===== src/rtl/seg7_decimal.sv =====
// seg7_decimal
// Drives a 4-digit, common-anode seven-segment display with the decimal
// representation of a 16-bit unsigned value. The value is registered,
// converted to BCD with a shift-and-add-3 (double-dabble) network, and the
// BCD result is registered. A free-running refresh counter then multiplexes
// the four digits onto one shared segment bus.
//
// Display rules:
//   - Values above 9999 show a dash on every digit.
//   - Leading zeros are blanked. The ones digit is always lit, so zero
//     appears as a single "0".
//
// The segment bus and the digit enables come from the same register stage.
// Each segment pattern is therefore always paired with its own digit, and
// no glitch appears when the scan moves to the next digit.

module seg7_decimal #(
    parameter int REFRESH_BITS = 20
) (
    input  logic        clk,
    input  logic        clr,
    input  logic [15:0] data,
    output logic [7:0]  a_to_g,
    output logic [3:0]  an,
    output logic        dp
);

    // Segment patterns for a_to_g[6:0], active-low, bit6 = a ... bit0 = g.
    localparam logic [6:0] SEG_BLANK = 7'h7F;
    localparam logic [6:0] SEG_DASH  = 7'h7E;

    localparam logic [REFRESH_BITS-1:0] COUNT_ONE = 1;

    // Refresh counter; its top two bits select the digit being driven.
    logic [REFRESH_BITS-1:0] counter_q;
    logic [REFRESH_BITS-1:0] counter_d;
    logic [1:0]              digit_sel;

    // Input register.
    logic [15:0] data_q;
    logic [15:0] data_d;

    // Raw double-dabble result: five BCD digits, ten-thousands in [19:16].
    logic [19:0] bcd_raw;

    // Registered BCD digits plus the out-of-range flag.
    logic [3:0] ones_q;
    logic [3:0] tens_q;
    logic [3:0] hundreds_q;
    logic [3:0] thousands_q;
    logic       over_q;
    logic [3:0] ones_d;
    logic [3:0] tens_d;
    logic [3:0] hundreds_d;
    logic [3:0] thousands_d;
    logic       over_d;

    // Output registers.
    logic [3:0] an_q;
    logic [3:0] an_d;
    logic [7:0] seg_q;
    logic [7:0] seg_d;

    // Per-digit selection used to build the next output pattern.
    logic [3:0] cur_digit;
    logic       cur_show;
    logic [6:0] cur_seg;

    // Maps one BCD digit to its active-low segment pattern.
    function automatic logic [6:0] encode_digit(input logic [3:0] digit);
        logic [6:0] seg;
        case (digit)
            4'd0:    seg = 7'h01;
            4'd1:    seg = 7'h4F;
            4'd2:    seg = 7'h12;
            4'd3:    seg = 7'h06;
            4'd4:    seg = 7'h4C;
            4'd5:    seg = 7'h24;
            4'd6:    seg = 7'h20;
            4'd7:    seg = 7'h0F;
            4'd8:    seg = 7'h00;
            4'd9:    seg = 7'h04;
            default: seg = SEG_BLANK;
        endcase
        return seg;
    endfunction

    // The counter runs freely and wraps. The input is sampled every cycle.
    always_comb begin
        counter_d = counter_q + COUNT_ONE;
        data_d    = data;
    end

    assign digit_sel = counter_q[REFRESH_BITS-1 -: 2];

    // Double-dabble: before each shift, any BCD digit of 5 or more gets 3
    // added, so that the following shift carries correctly into the next
    // decimal digit.
    always_comb begin
        bcd_raw = '0;
        for (int i = 15; i >= 0; i--) begin
            for (int k = 0; k < 5; k++) begin
                if (bcd_raw[4*k +: 4] >= 4'd5) begin
                    bcd_raw[4*k +: 4] = bcd_raw[4*k +: 4] + 4'd3;
                end
            end
            bcd_raw = {bcd_raw[18:0], data_q[i]};
        end
    end

    // Splits the BCD result into the digit registers' next values. A
    // non-zero ten-thousands digit means the value exceeds 9999.
    always_comb begin
        ones_d      = bcd_raw[3:0];
        tens_d      = bcd_raw[7:4];
        hundreds_d  = bcd_raw[11:8];
        thousands_d = bcd_raw[15:12];
        over_d      = (bcd_raw[19:16] != 4'd0);
    end

    // Picks the digit to drive next, and applies dashing and leading-zero blanking.
    always_comb begin
        cur_digit = ones_q;
        cur_show  = 1'b1;
        an_d      = 4'b1110;
        case (digit_sel)
            2'd0: begin
                cur_digit = ones_q;
                cur_show  = 1'b1;
                an_d      = 4'b1110;
            end
            2'd1: begin
                cur_digit = tens_q;
                cur_show  = (tens_q != 4'd0) || (hundreds_q != 4'd0) ||
                            (thousands_q != 4'd0);
                an_d      = 4'b1101;
            end
            2'd2: begin
                cur_digit = hundreds_q;
                cur_show  = (hundreds_q != 4'd0) || (thousands_q != 4'd0);
                an_d      = 4'b1011;
            end
            default: begin
                cur_digit = thousands_q;
                cur_show  = (thousands_q != 4'd0);
                an_d      = 4'b0111;
            end
        endcase

        if (over_q) begin
            cur_seg = SEG_DASH;
        end else if (cur_show) begin
            cur_seg = encode_digit(cur_digit);
        end else begin
            cur_seg = SEG_BLANK;
        end

        seg_d = {1'b1, cur_seg};
    end

    // Registers the refresh counter, the input value, the BCD digits and the
    // display outputs. Reset blanks the display at once and rewinds the scan
    // to the ones digit.
    always_ff @(posedge clk or negedge clr) begin
        if (!clr) begin
            counter_q   <= '0;
            data_q      <= '0;
            ones_q      <= '0;
            tens_q      <= '0;
            hundreds_q  <= '0;
            thousands_q <= '0;
            over_q      <= 1'b0;
            an_q        <= 4'b1111;
            seg_q       <= 8'hFF;
        end else begin
            counter_q   <= counter_d;
            data_q      <= data_d;
            ones_q      <= ones_d;
            tens_q      <= tens_d;
            hundreds_q  <= hundreds_d;
            thousands_q <= thousands_d;
            over_q      <= over_d;
            an_q        <= an_d;
            seg_q       <= seg_d;
        end
    end

    assign an     = an_q;
    assign a_to_g = seg_q;
    assign dp     = 1'b1;

endmodule


===== config.mk =====
export PLATFORM = asap7
export DESIGN_NAME = seg7_decimal
export DESIGN_NICKNAME = d
export VERILOG_FILES = /design/src/rtl/seg7_decimal.sv
export SDC_FILE = /design/constraint.sdc
export NUM_CORES = 1
export LEC_CHECK = 0
export ABC_AREA = 1
export BUFFER_PORTS_ARGS = -buffer_cell BUFx2_ASAP7_75t_R
export CAP_MARGIN = 10
export CORE_MARGIN = 2.5
export CORE_UTILIZATION = 60
export CORNER = BC
export DETAILED_ROUTE_END_ITERATION = 8
export PLACE_DENSITY = 0.89
export SETUP_SLACK_MARGIN = 20.0
export SYNTH_ARGS = -nofsm -noshare
export SYNTH_HDL_FRONTEND = slang
export SYNTH_SLANG_ARGS = --single-unit

===== constraint.sdc =====
# times in ps, capacitances in fF
create_clock -name clk -period 830 [get_ports clk]
set_input_delay 83 -clock clk [delete_from_list [all_inputs] [get_ports clk]]
set_output_delay 83 -clock clk [all_outputs]
set_load 5 [all_outputs]

# After elaboration in Yosys (flattened, before gate mapping)

Memory sizes are Yosys's and may differ from the RTL's.
Cells that the tools add are included.

Add/sub/neg operators: 36
Reduce and logical (&&, ||, !) cells: 8
Multipliers: 0
Multiplexer cells: 40
Equal/unequal tests: 2
Shift-type cells: 0
Order comparisons: 35
Divide/modulo/power cells: 0
Bitwise gates (word level): 0

Operators by type and width:

| cell                    | count |
|---|---|
| $mux W4                 | 34 |
| $add A4 B2 Y4 const B   | 30 |
| $ge A4 B3 Y1 const B    | 30 |
| $pmux W4 S3             | 2 |
| $add A20 B1 Y20 const B | 1 |
| $add A3 B2 Y4 const B   | 4 |
| $reduce_bool A4 Y1      | 4 |
| $ge A3 B3 Y1 const B    | 5 |
| $mux W7                 | 2 |
| $add A3 B2 Y3 const B   | 1 |
| $logic_or A1 B1 Y1      | 3 |
| $mux W3                 | 1 |
| $pmux W1 S3             | 1 |
| $eq A2 B1 Y1 const B    | 1 |
| $eq A2 B2 Y1 const B    | 1 |
| $logic_not A2 Y1        | 1 |

Bits in latches: 0
Register bits: 64
Memory bits (writable): 0
Word-level logic and storage cells: 131
Memory bits (read-only): 112
Memories kept: 1

Memory list:

| memory          | depth | bits a word | rd ports | clocked after memory_dff | write ports | line | text |
|---|---|---|---|---|---|---|---|
| (no name shown) | 16    | 7           | 1        | 0                        | 0           | 72   | `case (digit)` |

# Longest topological paths before layout

Gate-level depths: netlist of run 1.

Depth in word-level cells: 27
Mapped depth: 44

# Worst setup path before layout of run 1

No wires, ideal clock.

Path type: register to register
From: register data_q[13]
To: register thousands_q[2]
Buffers on the path: 0
Cell stages (with the launch flop): 40
Required time: 815.3 ps
Data arrival time: 754.7 ps
Path slack: 60.6 ps
Path through: DFFASRHQNx1 -> INVx2 -> OR3x2 -> AND2x2 -> OR3x1 -> INVx1 -> AOI21x1 -> XOR2x1 -> NAND2x2 -> AOI21x1 -> NAND2x1 -> AO21x2 -> XOR2x2 -> NAND2x1 -> NAND2x2 -> NAND2x2 -> XOR2x2 -> OAI21x1 -> [... 4 more ...] -> INVx2 -> NOR2x1 -> OAI21x1 -> XOR2x2 -> NAND2x1 -> NAND2x1 -> AOI21x1 -> NOR2x2 -> NOR2x1 -> OAI21x1 -> XOR2x2 -> INVx2 -> AOI21x1 -> NOR2x1 -> NAND2x1 -> AOI21x1 -> NOR2x1 -> XNOR2x2

Cells in the longest elaborated chain, start to end: 26
Elaborated cells between the ends (all ways): 84
Those cells by class: add/sub: 28; order compare: 28; mux: 28

Ends and longest elaborated chain:

| element                                       | line     | text |
|---|---|---|
| from (decl)                                   | 40       | `logic [15:0] data_q;` |
| from (signal assigned)                        | 177      | `data_q <= data_d;` |
| $add A3 B2 Y4 or $ge A3 B3 Y1 (tied branches) | 104, 103 |  |
| $mux W4 (*)                                   | 103      | `if (bcd_raw[4*k +: 4] >= 4'd5) begin` |
| $add A4 B2 Y4 or $ge A4 B3 Y1 (tied branches) | 104, 103 |  |
| $mux W4                                       | 103      |  |
| $add A4 B2 Y4 or $ge A4 B3 Y1 (tied branches) | 104, 103 |  |
| $mux W4                                       | 103      |  |
| $add A4 B2 Y4 (tied with other cells)         | 104      | `bcd_raw[4*k +: 4] = bcd_raw[4*k +: 4] + 4'd3;` |
| $mux W4                                       | 103      |  |
| [... 11 more ...]                             | -        |  |
| $mux W4                                       | 103      |  |
| $add A4 B2 Y4 or $ge A4 B3 Y1 (tied branches) | 104, 103 |  |
| $mux W4                                       | 103      |  |
| $add A4 B2 Y4 or $ge A4 B3 Y1 (tied branches) | 104, 103 |  |
| $mux W4                                       | 103      |  |
| $add A4 B2 Y4 or $ge A4 B3 Y1 (tied branches) | 104, 103 |  |
| $mux W4 (*)                                   | 103      |  |
| named net bcd_raw[14]                         | 44       | `logic [19:0] bcd_raw;` |
| to (signal assigned)                          | 181      | `thousands_q <= thousands_d;` |
| to (decl)                                     | 50       | `logic [3:0] thousands_q;` |

Mark *: on every way through the listed nets, which the timed path passes. The rest lies on a longest branch.

# Worst setup path in the final report of run 1

Same ends and word-level chain as after synthesis.

==> impl_metrics.env, run 1 <==
export IMPL_grt_pass1_wl_um=2070
export IMPL_maxSlewViolCount=0
export IMPL_netlist_top_cells_count="INVx1 (111), NAND2x1 (97), DFFASRHQNx1 (64), XOR2x2 (57), OAI21x1 (51)"
export IMPL_rsz0062_at_grt="yes"
export IMPL_fin_crit_sh_pct=95.2
export IMPL_synth_top_flop_cell="DFFASRHQNx1"
export IMPL_worstPathArrival_ps=824
export IMPL_cp_top_family="simple AND/OR/NAND/NOR gates"
export IMPL_fin_nets=763
export IMPL_cts_tree="built"
export IMPL_drv_cap=0
export IMPL_firstDrtPassIters=4
export IMPL_cts_root_buf="BUFx4"
export IMPL_path_depth=37
export IMPL_dieArea_um2=272
export IMPL_cts_resized=0
export IMPL_yosysTopAreaCell="DFFASRHQNx1"
export IMPL_port_buffers=28
export IMPL_reg2reg_depth=37
export IMPL_tns_ps=0
export IMPL_status="finished, final reports clean"
export IMPL_seq_area_um2=24.3
export IMPL_vias=5174
export IMPL_crit_end="thousands_q[2]"
export IMPL_postSynthAreaPerCell_um2=0.128
export IMPL_period_minus_slack_ps=790
export IMPL_grt_max_degree=65
export IMPL_clkTransAtPathRegs_ps=18
export IMPL_yosysMostFrequentCell="INVx1"
export IMPL_fill_cells=571
export IMPL_cts_sinks=64
export IMPL_synth_area_leaders="DFFASRHQNx1 (31%), XOR2x2 (12%), NAND2x1 (11%)"
export IMPL_place_ws_ps=12.9
export IMPL_max_stage_delay_ps=50
export IMPL_multiInputGateArea_um2=49.0
export IMPL_worst_path_buf_inv=3
export IMPL_rows=41
export IMPL_fmax_mhz=1270
export IMPL_insertedDiodeCount=0
export IMPL_r2r_end="thousands_q[2]"
export IMPL_core_um2=126
export IMPL_routed_wl_um=1240
export IMPL_ant_nets=0
export IMPL_synth_top_cell_area_share_pct=30.7
export IMPL_htreeDepth=3
export IMPL_die_h_um=16.5
export IMPL_synthToLayoutAreaGrowth_pct=14.3
export IMPL_cp_startpoint="data_q[13]"
export IMPL_drive_above_1_share_pct=27.5
export IMPL_gr_total_overflow=0
export IMPL_slowest_stage="DFFASRHQNx1"
export IMPL_clkLatencyLatePin_ps=49
export IMPL_grt_pass1_vias=4902
export IMPL_chipWidth_um=16.5
export IMPL_worst_slack_ps=40.1
export IMPL_numCtsBuffers=9
export IMPL_worst_clock_skew_ps=4.09
export IMPL_async_flop_share_pct=100
export IMPL_hold_violations=0
export IMPL_cp_end_kind="flop"
export IMPL_synth_cell_types=36
export IMPL_final_setup_viol_count=0
export IMPL_reg2reg_slack_ps=40
export IMPL_drt_iter0_drc=52
export IMPL_worstMarginPinSlew_ps=222
export IMPL_synth_warnings=1
export IMPL_routedWlPerCell_um=1.49
export IMPL_cts_hold_buffers_added=0
export IMPL_track_usage_pct=5.64
export IMPL_required_ps=864
export IMPL_clockBufferDepth=2
export IMPL_viasPerCell=6.22
export IMPL_ys_ff_latch=64
export IMPL_place_gp_congestion=0.543
export IMPL_cp_start_kind="flop"
export IMPL_io_pins=31
export IMPL_hold_class="primary input to flop"
export IMPL_max_slew_margin_pct=30.6
export IMPL_synthCells=618
export IMPL_synth_seq_area_share_pct=30.7
export IMPL_critPathMaxFanout=6
export IMPL_start_util_pct=62.7
export IMPL_synthesis_area_um2=79.1
export IMPL_rr_startpoint="data_q[13]"
export IMPL_drc_errors=0
export IMPL_path_class="flop to flop"
export IMPL_hpwl_um=990
registers in the layout, indices dropped and copies added (netlist names):
| name | cells |
|---|---|
| data_q | 16 |
| thousands_q | 4 |
| an | 4 |
| over_q | 1 |
| hundreds_q | 4 |
| a_to_g | 7 |
| counter_q | 20 |
| tens_q | 4 |
| ones_q | 4 |
cells by family after synthesis:
kind of cell	share of synthesized area, %
AOI/OAI and AO/OA	22.5
other	0.0553
DFF	30.7
xor gates and xnor gates	12.6
and+or+nand+nor	26.9
buffers and inverters	7.28
layout make-up:
cell class | instances | area share (%)
flip-flops and latches | 64 | 26.8
well taps | 82 | 2.65
multi-input cells | 428 | 54.3
clock inverters | 5 | 0.516
repair buffers | 56 | 5.23
tie cells | 66 | 3.19
inverters | 120 | 5.97
clock buffers | 11 | 1.35
per-stage QoR:
stage,instance area (µm²),utilization (%),hold WS (ps),std cells
6_report,90.4,71.7,30.9,832
5_1_grt,90.4,71.7,27.7,832
2_1_floorplan,82.0,-,30.8,683
3_5_place_dp,86.1,68.3,32.0,789
4_1_cts,88.1,69.9,30.2,808
3_3_place_gp,86.1,68.3,32.2,789
routing by layer:
layer | GRT usage (%) | wire, µm | vias to the layer above | share of wire, %
M7 | 0 | 0 | - | 0
M3 | 12.7 | 690 | 199 | 56
M4 | 2.37 | 105 | 16 | 8.5
M5 | 1.21 | 21 | 0 | 1.7
M1 | - | - | 2125 | -
M6 | 0 | 0 | 0 | 0
M2 | 10.9 | 422 | 2834 | 34
worst reg2reg max path: cells and delay by family, from the launching register on:
kind	cells	stage delay (ps)
compound gates	9	171
xor+xnor	8	231
buf+inv	3	37
flops	1	50
simple gates	17	286
cell usage in the layout (no fill, tap or decap), types with 24 or more instances in the layout:
| cell | synthesis | layout |
|---|---|---|
| OAI21x1 | 51 | 51 |
| DFFASRHQNx1 | 64 | 64 |
| BUFx3 | 0 | 24 |
| NAND2x1 | 97 | 97 |
| TIEHIx1 | 1 | 66 |
| NOR2x1 | 44 | 44 |
| BUFx2 | 5 | 29 |
| AOI21x1 | 36 | 36 |
| AO21x1 | 27 | 27 |
| XOR2x2 | 57 | 57 |
| INVx1 | 111 | 111 |
repair_timing:
action	in CTS	in global routing
setup endpoints to repair	3	15
pin swaps	1	13
setup buffers	3	24
cloned	0	0
worst min path at each step:
stage / cells after the start / end / start
final: 1 / data_q[7] / data[7]
after floorplan: 1 / ones_q[0] / data_q[0]
after CTS: 1 / data_q[7] / data[7]
after global placement: 1 / ones_q[0] / data_q[0]
after detailed placement: 1 / ones_q[0] / data_q[0]
after global routing: 1 / data_q[14] / data[14]
Power of run 1 is left out: the tool's default activity adds up to more than one toggle a clock period on the data nets, which glitch-free logic cannot reach.
==> inputs of run 2 (changes only) <==
==> constraint.sdc (replaced) <==
# times in ps, capacitances in fF
create_clock -name clk -period 880 [get_ports clk]
set_input_delay 88 -clock clk [delete_from_list [all_inputs] [get_ports clk]]
set_output_delay 88 -clock clk [all_outputs]
set_load 5 [all_outputs]
==> run 2 against run 1 <==
Net effect:
- clock skew shrank 1.1 ps
- worst hold slack gained 1.8 ps
- clock-buffer cell count shrank 1
==> impl_metrics.env, run 2 (synthesis gave the netlist of run 1 again) <==
export IMPL_largest_register="counter_q"
export IMPL_max_slew_margin_pct=27.3
export IMPL_grt_max_degree=65
export IMPL_place_gp_congestion=0.540
export IMPL_cp_start_kind="flop"
export IMPL_rsz0062_at_grt="no"
export IMPL_maxSlewViolCount=0
export IMPL_ant_nets=0
export IMPL_io_pins=31
export IMPL_largest_register_ff_count=20
export IMPL_max_stage_delay_ps=52
export IMPL_mostFrequentLayoutCells="INVx1 (111), NAND2x1 (97), TIEHIx1 (66)"
export IMPL_firstDrtPassIters=2
export IMPL_final_setup_viol_count=0
export IMPL_tns_ps=0
export IMPL_worst_clock_skew_ps=3.03
export IMPL_insertedDiodeCount=0
export IMPL_cp_top_family="compound AO/OA/AOI/OAI gates"
export IMPL_core_um2=126
export IMPL_routed_wl_um=1150
export IMPL_drive_above_1_share_pct=25.1
export IMPL_hold_violations=0
export IMPL_synthToLayoutAreaGrowth_pct=11.2
export IMPL_path_class="flop to flop"
export IMPL_cts_root_buf="BUFx4"
export IMPL_fin_nets=739
export IMPL_clkLatencyLatePin_ps=48
export IMPL_drc_errors=0
export IMPL_port_buffers=28
export IMPL_gr_total_overflow=0
export IMPL_numCtsBuffers=9
export IMPL_cp_end_kind="flop"
export IMPL_fin_crit_sh_pct=93.6
export IMPL_clkTransAtPathRegs_ps=18
export IMPL_dieArea_um2=272
export IMPL_worstMarginPinSlew_ps=233
export IMPL_chipWidth_um=16.5
export IMPL_die_h_um=16.5
export IMPL_grt_pass1_vias=4829
export IMPL_period_minus_slack_ps=823
export IMPL_viasPerCell=6.10
export IMPL_hold_depth=1
export IMPL_rr_startpoint="data_q[15]"
export IMPL_cts_tree="built"
export IMPL_reg2reg_depth=38
export IMPL_htreeDepth=3
export IMPL_status="finished, final reports clean"
export IMPL_drt_iter0_drc=52
export IMPL_final_common_cell="INVx1"
export IMPL_hpwl_um=965
export IMPL_clockBufferDepth=2
export IMPL_hold_start="data_q[0]"
export IMPL_r2r_end="tens_q[1]"
export IMPL_reg2reg_slack_ps=57
export IMPL_vias=4926
export IMPL_whs_endpoint="ones_q[0]"
export IMPL_whs_ps=32.6
export IMPL_cts_sinks=64
export IMPL_slowest_stage="DFFASRHQNx1"
export IMPL_required_ps=914
export IMPL_crit_top_cell="OAI21x1"
export IMPL_critPathMaxFanout=8
export IMPL_track_usage_pct=5.50
export IMPL_grt_pass1_wl_um=2020
export IMPL_routedWlPerCell_um=1.42
export IMPL_hold_class="flop to flop"
export IMPL_worstPathArrival_ps=858
export IMPL_worst_path_buf_inv=2
export IMPL_drv_cap=0
export IMPL_rows=41
export IMPL_start_util_pct=62.7
export IMPL_fmax_mhz=1210
run 2: cell count changes in the layout (fill, tap and decap cells not counted):
cell,change
BUFx12,-1
INVx5,-1
INVx3,+2
BUFx6f,-4
BUFx2,-1
BUFx8,+1
BUFx3,-20
run 2: repair_timing:
action,CTS,global route
hold buffers,0,0
gates resized for setup,0,0
setup endpoints to repair,0,1
setup buffers,0,4
run 2: worst max-delay path by stage:
stage / from / to / slack [ps] / cells past startpoint
final: data_q[15] / tens_q[1] / 57 / 38
after detailed placement: data_q[13] / thousands_q[2] / 60 / 40
after floorplan: data_q[13] / thousands_q[2] / 111 / 39
after global routing: data_q[15] / tens_q[1] / 27 / 38
after global placement: data_q[13] / thousands_q[2] / 76 / 40
after CTS: data_q[15] / thousands_q[2] / 56 / 40
run 2: metrics by stage:
step / util [%] / setup WS, ps / cell area (µm²) / cells
floorplan: - / 111 / 82.0 / 683
global placement: 68.2 / 76.0 / 86.0 / 788
detailed placement: 68.2 / 60.0 / 86.0 / 788
CTS: 69.5 / 56.4 / 87.6 / 804
global route: 69.7 / 26.7 / 88.0 / 808
finish: 69.7 / 56.5 / 88.0 / 808
run 2: layer usage:
metal  wire length, µm  track usage (%)  part of all wire [%]  vias up
M6                   0                0                     0        0
M1                   -                -                     -     2078
M5                  24             1.47                   2.1        0
M3                 611             11.9                    53      155
M4                  94             2.19                   8.2       20
M2                 418             11.0                    36     2673
M7                   0                0                     0        -
run 2: area by class of cell:
class / instances / area [µm²]
Tap cell: 82 / 2.39
Multi-Input combinational cell: 428 / 49.0
Clock buffer: 10 / 1.09
Sequential cell: 64 / 24.3
Clock inverter: 6 / 0.510
Inverter: 120 / 5.39
Tie cell: 66 / 2.89
Fill cell: 599 / 38.2
Timing Repair Buffer: 32 / 2.39
Power of run 2 is left out for the same reason.
==> inputs of run 3 (changes only) <==
--- a/config.mk
+++ b/config.mk
@@ -5,15 +5,16 @@
 export SDC_FILE = /design/constraint.sdc
 export NUM_CORES = 1
 export LEC_CHECK = 0
-export ABC_AREA = 1
+export ABC_AREA = 0
 export BUFFER_PORTS_ARGS = -buffer_cell BUFx2_ASAP7_75t_R
 export CAP_MARGIN = 10
-export CORE_MARGIN = 2.5
+export CORE_MARGIN = 1
 export CORE_UTILIZATION = 60
 export CORNER = BC
 export DETAILED_ROUTE_END_ITERATION = 8
 export PLACE_DENSITY = 0.89
 export SETUP_SLACK_MARGIN = 20.0
+export SLEW_MARGIN = 0
 export SYNTH_ARGS = -nofsm -noshare
 export SYNTH_HDL_FRONTEND = slang
 export SYNTH_SLANG_ARGS = --single-unit
==> run 3 against run 2 <==
Net effect:
- utilization fell by 4.3 points
- register-to-register slack improved by 140 ps
- flip-flop and latch count did not move
- via count rose by 44%
- critical endpoint is now thousands_q[2]
- highest routed layer unchanged
==> impl_metrics.env, run 3 <==
export IMPL_multiInputGateArea_um2=62.5
export IMPL_rr_startpoint="data_q[13]"
export IMPL_mostFrequentLayoutCells="TIEHIx1 (66), DFFASRHQNx1 (64), AO21x1 (60)"
export IMPL_rsz0062_at_grt="no"
export IMPL_cts_tree="built"
export IMPL_track_usage_pct=9.91
export IMPL_htreeDepth=3
export IMPL_die_h_um=14.4
export IMPL_yosysTopAreaCell="DFFASRHQNx1"
export IMPL_use_m2_pct=20.0
export IMPL_seq_area_um2=24.3
export IMPL_maxSlewViolCount=0
export IMPL_busiest_layer="M3"
export IMPL_core_um2=150
export IMPL_hpwl_um=1260
export IMPL_synth_top_flop_cell="DFFASRHQNx1"
export IMPL_synthCells=710
export IMPL_fmax_mhz=1470
export IMPL_clkTransAtPathRegs_ps=18
export IMPL_path_class="flop to flop"
export IMPL_fin_crit_sh_pct=77.4
export IMPL_p_leak_uw=0.0553
export IMPL_drive_above_1_share_pct=32.6
export IMPL_ant_nets=0
export IMPL_netlist_top_cells_count="DFFASRHQNx1 (64), AO21x1 (60), AND2x2 (47), INVx1 (45), OR3x1 (40)"
export IMPL_synth_warnings=1
export IMPL_numCtsBuffers=9
export IMPL_drt_iter0_drc=238
export IMPL_synth_seq_area_share_pct=26.3
export IMPL_synth_top_cell_area_share_pct=26.3
export IMPL_gr_total_overflow=0
export IMPL_tns_ps=0
export IMPL_final_common_cell="TIEHIx1"
export IMPL_ir_worst_vdd_mv=2.35
export IMPL_grtUsagem3_pct=22.9
export IMPL_clkLatencyLatePin_ps=49
export IMPL_async_flop_share_pct=100
export IMPL_start_util_pct=61.4
export IMPL_synth_area_leaders="DFFASRHQNx1 (26%), AO21x1 (5.7%), AND2x2 (4.5%)"
export IMPL_vias=7111
export IMPL_power_per_cell_area_mw_per_mm2=7520
export IMPL_instances_no_fill=870
export IMPL_grt_max_degree=50
export IMPL_final_setup_viol_count=0
export IMPL_ys_ff_latch=64
export IMPL_max_slew_margin_pct=46.6
export IMPL_cts_resized=0
export IMPL_status="finished, final reports clean"
export IMPL_cts_sinks=64
export IMPL_drv_cap=0
export IMPL_fin_nets=793
export IMPL_clockBufferDepth=2
export IMPL_drc_errors=0
export IMPL_cts_setup_buffers=0
export IMPL_hold_class="flop to flop"
export IMPL_cp_start_kind="flop"
export IMPL_grt_use_m4_pct=2.75
export IMPL_rows=45
export IMPL_routedWlPerCell_um=1.94
export IMPL_synthToLayoutAreaGrowth_pct=6.47
export IMPL_insertedDiodeCount=0
export IMPL_cp_startpoint="data_q[13]"
export IMPL_cp_end_kind="flop"
export IMPL_largest_register="counter_q"
export IMPL_place_gp_congestion=0.574
export IMPL_synthesis_area_um2=92.3
export IMPL_hold_violations=0
export IMPL_largest_register_ff_count=20
export IMPL_postSynthAreaPerCell_um2=0.130
export IMPL_required_ps=915
export IMPL_period_minus_slack_ps=681
export IMPL_grt_pass1_wl_um=2820
export IMPL_cts_root_buf="BUFx4"
export IMPL_worstPathArrival_ps=716
export IMPL_io_pins=31
export IMPL_cts_hold_buffers_added=0
export IMPL_worst_clock_skew_ps=3.96
export IMPL_port_buffers=28
export IMPL_hold_start="data_q[0]"
export IMPL_viasPerCell=8.17
export IMPL_dp_cells=854
export IMPL_firstDrtPassIters=4
export IMPL_routed_wl_um=1690
export IMPL_dieArea_um2=207
export IMPL_yosysMostFrequentCell="DFFASRHQNx1"
export IMPL_fill_cells=748
export IMPL_worstMarginPinSlew_ps=171
export IMPL_grt_pass1_vias=6385
export IMPL_critPathMaxFanout=30
export IMPL_chipWidth_um=14.4
export IMPL_synth_cell_types=48
## run 3: cell count changes in the layout (fill, tap and decap cells not counted), moves of 21 or more
cell     change
AO21x1      +33
AND2x2      +30
OR3x1       +38
AND4x1      +21
XOR2x2      -43
NAND2x1     -58
OA211x2     +32
INVx1       -66
## run 3: final cells by class
| class | count | share of cell area, % |
|---|---|---|
| tap | 90 | 2.67 |
| timing repair buffer | 29 | 2.17 |
| clock buffer | 9 | 0.934 |
| multi-input combinational | 558 | 63.6 |
| tie | 66 | 2.94 |
| sequential | 64 | 24.7 |
| inverter | 47 | 2.12 |
| clock inverter | 7 | 0.890 |
## run 3: cells by family (layout without fill, tap and decap cells)
logic type      Yosys count  in the layout  share of synthesized area, %
simple gates            267            267                          27.7
compound gates          245            245                          32.2
buf+inv                  87             92                          5.95
flops                    64             64                          26.3
xor+xnor                 37             37                          6.52
fa+ha+maj                 9              9                          1.28
other cells               1             66                        0.0474
## run 3: per-layer routing
layer / wire length [µm] / part of all wire (%)
M2: 532 / 31
M3: 968 / 57
M4: 156 / 9.2
M5: 31 / 1.8
M6: 0 / 0
M7: 0 / 0
## run 3: critical path, stage by stage (launching register included)
cell	delay [ps]
DFFASRHQNx1	111
INVx1	80
OR3x1	41
AO221x1	23
AND4x1	30
OA221x2	33
OA31x2	29
OA211x2	32
AO21x1	18
OR4x2	40
AO21x1	32
OR3x1	25
AO21x1	29
OR3x1	29
AOI21x1	25
NAND2x1	20
AO21x1	19
OA211x2	27
AOI211x1	10
## run 3: path summary, 6_finish.rpt
path / to / slack (ps) / cells past startpoint
max in group asynchronous: data_q[7] / 753 / 2
min in group asynchronous: data_q[0] / 48 / 1
worst max register to register: thousands_q[2] / 199 / 18
worst max-delay path: thousands_q[2] / 199 / 18
worst min-delay path: ones_q[0] / 32 / 1
worst min register to register: ones_q[0] / 32 / 1
## run 3: stage by stage
step           area (µm²)  total power, µW  hold slack (ps)  worst slack, ps  utilization, %
2_1_floorplan        95.2              627             30.8              351               -
3_3_place_gp         96.5              645             32.0              229            64.2
3_5_place_dp         96.5              659             31.5              217            64.2
4_1_cts              98.3              737             32.1              212            65.4
5_1_grt              98.3              764             32.0              184            65.4
6_report             98.3              739             32.0              199            65.4
## run 3: where the power goes
part | leakage, µW | switching (µW) | internal (µW) | total (µW)
Combinational | 0.0467 | 271 | 252 | 523
Sequential | 0.00739 | 16.1 | 122 | 138
Clock | 0.00119 | 48.7 | 30.2 | 78.9
Total | 0.0553 | 336 | 404 | 739
Power figures use the tool's default switching activity.
